--- src/rtl/encoder_pkg.sv ---
// encoder_pkg: shared widths and types for the registered priority encoder
package encoder_pkg;
  localparam int IN_W = 8;
  localparam int OUT_W = 3;
  typedef logic [IN_W-1:0] req_t;
  typedef logic [OUT_W-1:0] idx_t;
endpackage

--- src/rtl/prio_enc8.sv ---
// prio_enc8: combinational 8-to-3 priority encoder, bit 7 highest priority
module prio_enc8
  import encoder_pkg::*;
(
  input  req_t req,
  output idx_t idx,
  output logic any,
  output logic multi
);
  always_comb begin
    idx = req[7] ? 3'd7 :
          req[6] ? 3'd6 :
          req[5] ? 3'd5 :
          req[4] ? 3'd4 :
          req[3] ? 3'd3 :
          req[2] ? 3'd2 :
          req[1] ? 3'd1 : 3'd0;
    any = |req;
    // clearing the lowest set bit leaves something only if two or more were set
    multi = |(req & (req - req_t'(1)));
  end
endmodule

--- src/rtl/encoder.sv ---
// encoder: registered 8-to-3 priority encoder with enable; ENCODER_MULTIHOT_ERR_EN adds err
module encoder
  import encoder_pkg::*;
(
  input  logic             clk,
  input  logic             rst,
  input  logic [IN_W-1:0]  in,
  input  logic             enable,
  output logic [OUT_W-1:0] y,
`ifdef ENCODER_MULTIHOT_ERR_EN
  output logic             err,
`endif
  output logic             valid
);
  idx_t idx;
  logic any;
  logic multi;
  prio_enc8 u_prio (
    .req  (in),
    .idx  (idx),
    .any  (any),
    .multi(multi)
  );
  always_ff @(posedge clk) begin
    if (rst) begin
      y <= '0;
      valid <= 1'b0;
    end else begin
      y <= enable ? idx : '0;
      valid <= enable & any;
    end
  end
`ifdef ENCODER_MULTIHOT_ERR_EN
  always_ff @(posedge clk) err <= rst ? 1'b0 : enable & multi;
`else
  logic unused_multi;
  assign unused_multi = multi;
`endif
endmodule

--- config.mk ---
export PLATFORM = ihp-sg13g2
export DESIGN_NAME = encoder
export DESIGN_NICKNAME = d
export VERILOG_FILES = /design/src/rtl/encoder_pkg.sv /design/src/rtl/prio_enc8.sv /design/src/rtl/encoder.sv
export SDC_FILE = /design/constraint.sdc
export NUM_CORES = 1
export LEC_CHECK = 0
export ABC_CLOCK_PERIOD_IN_PS = 800
export BUFFER_PORTS_ARGS = -buffer_cell sg13g2_buf_2
export CAP_MARGIN = 20
export CORE_AREA = 24 24 87 90
export CTS_CLUSTER_DIAMETER = 30
export DETAILED_ROUTE_END_ITERATION = 10
export DIE_AREA = 0 0 111 114
export PLACE_DENSITY_LB_ADDON = 0.05
export SLEW_MARGIN = 0
export SYNTH_ARGS = -nofsm -noshare
export SYNTH_HDL_FRONTEND = slang
export SYNTH_SLANG_ARGS = --single-unit
--- constraint.sdc ---
create_clock -name clk -period 0.8 [get_ports clk]
set_clock_uncertainty 0.05 [all_clocks]
set_input_delay 0.16 -clock clk [delete_from_list [all_inputs] [get_ports clk]]
set_output_delay 0.16 -clock clk [all_outputs]
set_load 0.02 [all_outputs]
==> results of run 1 <==
-- Yosys cell counts (all sizes together) --
library cell  count  area share
or2               1       0.026
nor2b             2       0.052
o21ai             3       0.078
inv               1       0.016
nand2b            1       0.041
a21oi             3       0.078
tiehi             1       0.021
nor2              3       0.062
dfrbpq            4        0.56
nor4              1       0.031
or3               1       0.036
-- flip-flops by register name, indices dropped and copies added (netlist names) --
signal	flops
valid	1
y	3
-- how the worst min path moves through the flow --
stage / start / slack (ps) / endpoint / depth (start not counted)
2_1_floorplan: enable / 200 / y[1] / 2
3_3_place_gp: enable / 300 / y[1] / 3
5_1_grt: enable / 180 / y[1] / 3
3_5_place_dp: enable / 300 / y[1] / 3
4_1_cts: enable / 160 / y[1] / 3
6_report: enable / 160 / y[1] / 3
-- placed cells by master (no fill, tap or decap), drive strengths merged --
master	count
o21ai	3
nor4	1
nor2	3
dfrbpq	4
a21oi	3
buf	17
or2	1
or3	1
tiehi	4
inv	1
nand2b	1
nor2b	2
-- stage by stage --
step                      area (µm²)  power, mW
after CTS                        526      0.465
final                            526      0.459
after global routing             526      0.478
after detailed placement         499      0.346
after floorplan                  372      0.311
after global placement           499      0.345
-- power by group through the flow --
stage	clock network, mW	registers (mW)	logic, mW
detailed placement	0	0.287	0.0584
finish	0.117	0.285	0.0565
CTS	0.121	0.285	0.0586
global placement	0	0.287	0.0575
global route	0.127	0.286	0.0648
floorplan	0	0.295	0.0165
-- cells by family (layout without fill, tap and decap cells) --
kind of cell    count (synthesis)  after routing
buf+inv                         1             18
simple gates                    9              9
flops                           4              4
compound gates                  6              6
other cells                     1              4
-- final cells by class --
type	instances	area [µm²]
multi-input cells	15	142
flip-flops and latches	4	196
fillers	300	3280
inverters	1	5.44
clock buffers	3	27.2
repair buffers	14	127
tie cells	4	29.0
-- metal layers --
layer | routed length [µm] | up-vias
Metal2 | 380 | 77
Metal5 | 0 | -
Metal1 | - | 110
Metal3 | 599 | 0
Metal4 | 0 | 0
==> summary.md, run 1 <==
| Metric | Value |
|---|---|
| Run status | `finished clean` |
| Worst-Margin Slew | `133 ps` |
| Switch share | `0.162` |
| Die Ht | `114 µm` |
| Detailed Routing Iterations Pass 1 | `3` |
| Via density per instance | `around 4.6` |
| Net Sw Power | `~74 µW` |
| H-tree depth | `1` |
| I/O pins | `15` |
| Buf+Inv Stages, Crit Path | `1` |
| Post-synthesis compound-gate area fraction | `0.155` |
| Drc violations | `0` |
| CP Class | `reg2out` |
| Logic pwr share | `0.123` |
| Global route total overflow | `0` |
| Worst-path clk slew | `approximately 30 ps` |
| Num CTS Buffers | `3` |
| N_diodes | `0` |
| Fin cells | `41` |
| Top delay family on crit path | `flip-flops` |
| Routed WL per cell | `23.9 µm` |
| CP max-delay cell | `dfrbpq_1` |
| Clk pwr share | `0.256` |
| Max IR drop VDD | `1.00 mV` |
| DRT iter0 DRCs | `17` |
| Flop pwr share | `0.621` |
| Post-synthesis xor/xnor area fraction | `0` |
| Area Overhead vs Synth | `50.3%` |
| Post-CTS Resized | `0` |
| CTS Sinks | `4` |
| Static leakage | `roughly 200 nW` |
| Setup TNS | `0 ps` |
| Main combinational cell family by area after synthesis | `simple AND/OR/NAND/NOR gates` |
| Vias in the first global route | `about 210` |
| Clock buffer depth | `2` |
| Worst Path Arrival | `approximately 390 ps` |
| Final hold slack | `156 ps` |
| Critical Path End | `y[0]` |
| Maximum clock rate | `around 1700 MHz` |
| Metal3 global-route usage | `0.0250` |
| Max cap viols | `0` |
| Yosys reg bits | `4` |
| FP Rows | `16` |
| Simple-gate share of the synthesized area | `0.249` |
| Post-CTS setup buffer count | `0` |
| Gpl congestion | `roughly 0.48` |
| Die span in x | `111 µm` |
| Port-buffer cells | `14` |
| Share of cells above drive strength 1 | `0.439` |
| Type of the worst min-delay path | `in2reg` |
| Metal2 usage | `0.0231` |
| CTS Hold Bufs | `0` |
| Pint | `around 380 µW` |
| Beginning of the critical path | `y[0]` |
| Netlist cell types | `11` |
| Startpoint types | `flop` |
| Syn Inst Count | `21` |
| CP cell instances | `buf_2` |
| Full die area | `12700 µm²` |
| Initial antenna violation count | `0` |
| Cell total after placement | `38` |
| Worst EP required | `590 ps` |
| Post-synthesis sequential area ratio | `0.560` |
| GR Metal4 Demand/Resource | `0` |
| Core Area | `between 3000 and 4000 µm²` |
| Min Tclk post-route | `slightly above 600 ps` |
| Slew HR | `0.947` |
| Tapcell Cnt | `0` |
| PD cells | `872 nW/µm²` |
| Nets | `54` |
| Portion of netlist area occupied by mux cells | `0` |
| CTS Root Cell | `buf_2` |
| GR peak layer | `Metal3` |
| Avg Inst Size Synth | `roughly 17 µm²` |
| Slack of the critical path | `slightly below 200 ps` |
| TritonCTS clock tree | `done` |
| Detailed-route via count | `between 150 and 200` |
| DRT antenna net count | `0` |
| Hold Vio Cnt, Final | `0` |
| Max-slew violation count | `0` |
| Global Route Usage Sum | `0.0122` |
| Routed WL | `just under 1000 µm` |
| Final setup violation count | `0` |
| Place WS | `approximately 46 ps` |
| CP endpoint kind | `primary output` |
| Fin crit share | `0.755` |
| First-pass GRT wire length | `1400 µm` |
| Max-fanout violation count | `0` |
| Syn. warnings | `1` |
| CP Max Fanout | `1` |
| Starting Density | `0.0921` |
| Fin util | `0.138` |
| Critical path's largest stage delay | `170 ps` |
| Mapped Area | `between 300 and 400 µm²` |
| Largest net degree at the start of global routing | `5` |
| Levels on crit path | `1` |
| RSZ-0062 raised after global routing | `no` |
Note: power is estimated with default switching activity, not from simulation.
==> inputs of run 2 (changes only) <==
- ABC_AREA: unset -> 1
==> run 2 against run 1 <==
Sequential cell count unchanged. Via count increased by 8.0%. Global-route usage increased by 0.074 points. Area after synthesis increased by 11%. Combinational power increased by 2%. Highest routed layer is now Metal4. Critical endpoint unchanged. Sequential share of layout area decreased by 2.5 points. Wire length decreased by 0.72%.
==> summary.md, run 2 <==
| Metric | Value |
|---|---|
| Top delay family on crit path | `flip-flops` |
| Post-DP HPWL | `roughly 880 µm` |
| CP cell instances | `buf_2` |
| Worst-path clk slew | `roughly 30 ps` |
| Setup TNS | `0 ps` |
| Gpl congestion | `around 0.50` |
| Drc violations | `0` |
| Syn. warnings | `1` |
| Routed WL | `972 µm` |
| Worst-Margin Slew | `around 150 ps` |
| Max-fanout violation count | `0` |
| Hold Vio Cnt, Final | `0` |
| Yosys reg bits | `4` |
| N_diodes | `0` |
| Post-CTS Resized | `0` |
| Area contributors post-synth | `dfrbpq_1 50%, nand2_2 14%, inv_1 7.0%` |
| Final instance area | `approximately 560 µm²` |
| Global Route Usage Sum | `0.0129` |
| Vias in the first global route | `246` |
| Hold endpoint | `y[0]` |
| Die Ht | `114 µm` |
| Hold path cells | `3` |
| Metal2 wire length | `422 µm` |
| DRT antenna net count | `0` |
| Worst Path Arrival | `400 ps` |
| Full die area | `between 10000 and 15000 µm²` |
| Regs by FF count | `y: 3 flops, valid: 1 flops` |
| Fin crit share | `0.761` |
| Metal3 wire len | `between 500 and 600 µm` |
| TritonCTS clock tree | `done` |
| RSZ-0062 raised after global routing | `no` |
| Routed WL per cell | `approximately 21 µm` |
| FP Rows | `16` |
| Cell Area, Placed | `~540 µm²` |
| DRT iter0 DRCs | `11` |
| Buf+Inv Stages, Crit Path | `1` |
| Detailed-route via count | `just over 200` |
| Maximum clock rate | `roughly 1600 MHz` |
| CP max-delay cell | `dfrbpq_1` |
| CP Max Fanout | `1` |
| Die span in x | `between 100 and 150 µm` |
| Tapcell Cnt | `0` |
| Detailed Routing Iterations Pass 1 | `4` |
| Most frequent cells in the layout | `17 x buf_2, 5 x nand2_2, 5 x inv_1` |
| HP Start | `in[7]` |
| Worst EP required | `just under 600 ps` |
| Max FFs per register | `3` |
| CTS Hold Bufs | `0` |
| Max cap viols | `0` |
| Fin cells | `46` |
| Num CTS Buffers | `3` |
| Largest net degree at the start of global routing | `5` |
| PD cells | `818 nW/µm²` |
| Post-synthesis sequential area ratio | `0.505` |
| Largest Register | `y` |
| Static leakage | `between 200 and 250 nW` |
| Via density per instance | `between 4 and 5` |
| Global route total overflow | `0` |
| CP Class | `reg2out` |
| Post-synth top cells | `5 x inv_1, 5 x nand2_2, 4 x dfrbpq_1, 3 x nor2_1, 2 x a21oi_1` |
| Clock buffer depth | `2` |
| Min Tclk post-route | `around 600 ps` |
| First-pass GRT wire length | `approximately 1500 µm` |
| Port-buffer cells | `14` |
| I/O pins | `15` |
| Mapped Area | `388 µm²` |
| Critical path's largest stage delay | `approximately 170 ps` |
| Synth top area share | `0.505` |
| Max IR drop VDD | `0.609 mV` |
| Most common cell after layout, fill and taps aside | `buf_2` |
| Core Area | `around 3800 µm²` |
| Cell total after placement | `43` |
| Nets | `slightly below 60` |
| Netlist cell types | `12` |
| Top Metal Used | `Metal4` |
| Max-slew violation count | `0` |
| Fillers | `between 200 and 300` |
| Slew HR | `0.940` |
| Post-CTS setup buffer count | `0` |
| Place WS | `96.7 ps` |
| Slack of the critical path | `191 ps` |
| Area leader, netlist | `dfrbpq_1` |
| CTS Sinks | `4` |
| Type of the worst min-delay path | `in2reg` |
| Share of cells above drive strength 1 | `0.522` |
| Starting Density | `0.102` |
| Avg Inst Size Synth | `approximately 15 µm²` |
| Final setup violation count | `0` |
| Ys flop type | `dfrbpq_1` |
| Initial antenna violation count | `0` |
| H-tree depth | `1` |
| CTS Root Cell | `buf_2` |
| CP endpoint kind | `primary output` |
| Area Overhead vs Synth | `45.3%` |
| Total Power | `approximately 460 µW` |
| Syn Inst Count | `26` |
| Run status | `finished clean` |
| Startpoint types | `flop` |
| Beginning of the critical path | `y[0]` |
| Metal4 Wirelength | `3 µm` |
[run 2: changes by cell type after synthesis, sizes merged, moves of 2 or more]
cell   previous run  this run
inv               1         6
o21ai             3         1
nor2b             2         0
nand2             0         5
[run 2: metal layers]
layer / track usage / vias to the layer above
Metal4: 0 / 0
Metal2: 0.0270 / 83
Metal1: - / 117
Metal3: 0.0247 / 2
Metal5: 0 / -
[run 2: cell type report]
class,count,area (µm²),share of cell area
Sequential cell,4,196,0.347
Timing Repair Buffer,14,127,0.225
Inverter,6,38.1,0.0675
Tie cell,4,29.0,0.0514
Multi-Input combinational cell,15,147,0.260
Clock buffer,3,27.2,0.0482
[run 2: how the worst max path moves through the flow]
stage,end,slack (ps),cells past startpoint
3_3_place_gp,y[0],110,8
2_1_floorplan,y[0],230,7
5_1_grt,y[0],150,1
6_report,y[0],190,1
4_1_cts,valid,180,1
3_5_place_dp,valid,100,3
[run 2: power breakdown]
| part | switching (mW) | total [mW] | internal, mW |
|---|---|---|---|
| sequential | 0.00126 | 0.283 | 0.282 |
| combinational | 0.0309 | 0.0579 | 0.0270 |
| clock | 0.0477 | 0.121 | 0.0730 |
| total | 0.0798 | 0.462 | 0.382 |
[run 2: cell families (layout without fill, tap and decap cells)]
family,count (synthesis),after routing,share of synthesized area
compound gates,4,4,0.107
buf+inv,6,23,0.0981
flops,4,4,0.505
other cells,1,4,0.0187
simple gates,11,11,0.271
[run 2: stage by stage]
stage / hold WS (ps) / util
after global placement: 300 / 0.141
after CTS: 157 / 0.148
after floorplan: 224 / -
after global routing: 161 / 0.148
final: 157 / 0.148
after detailed placement: 302 / 0.141
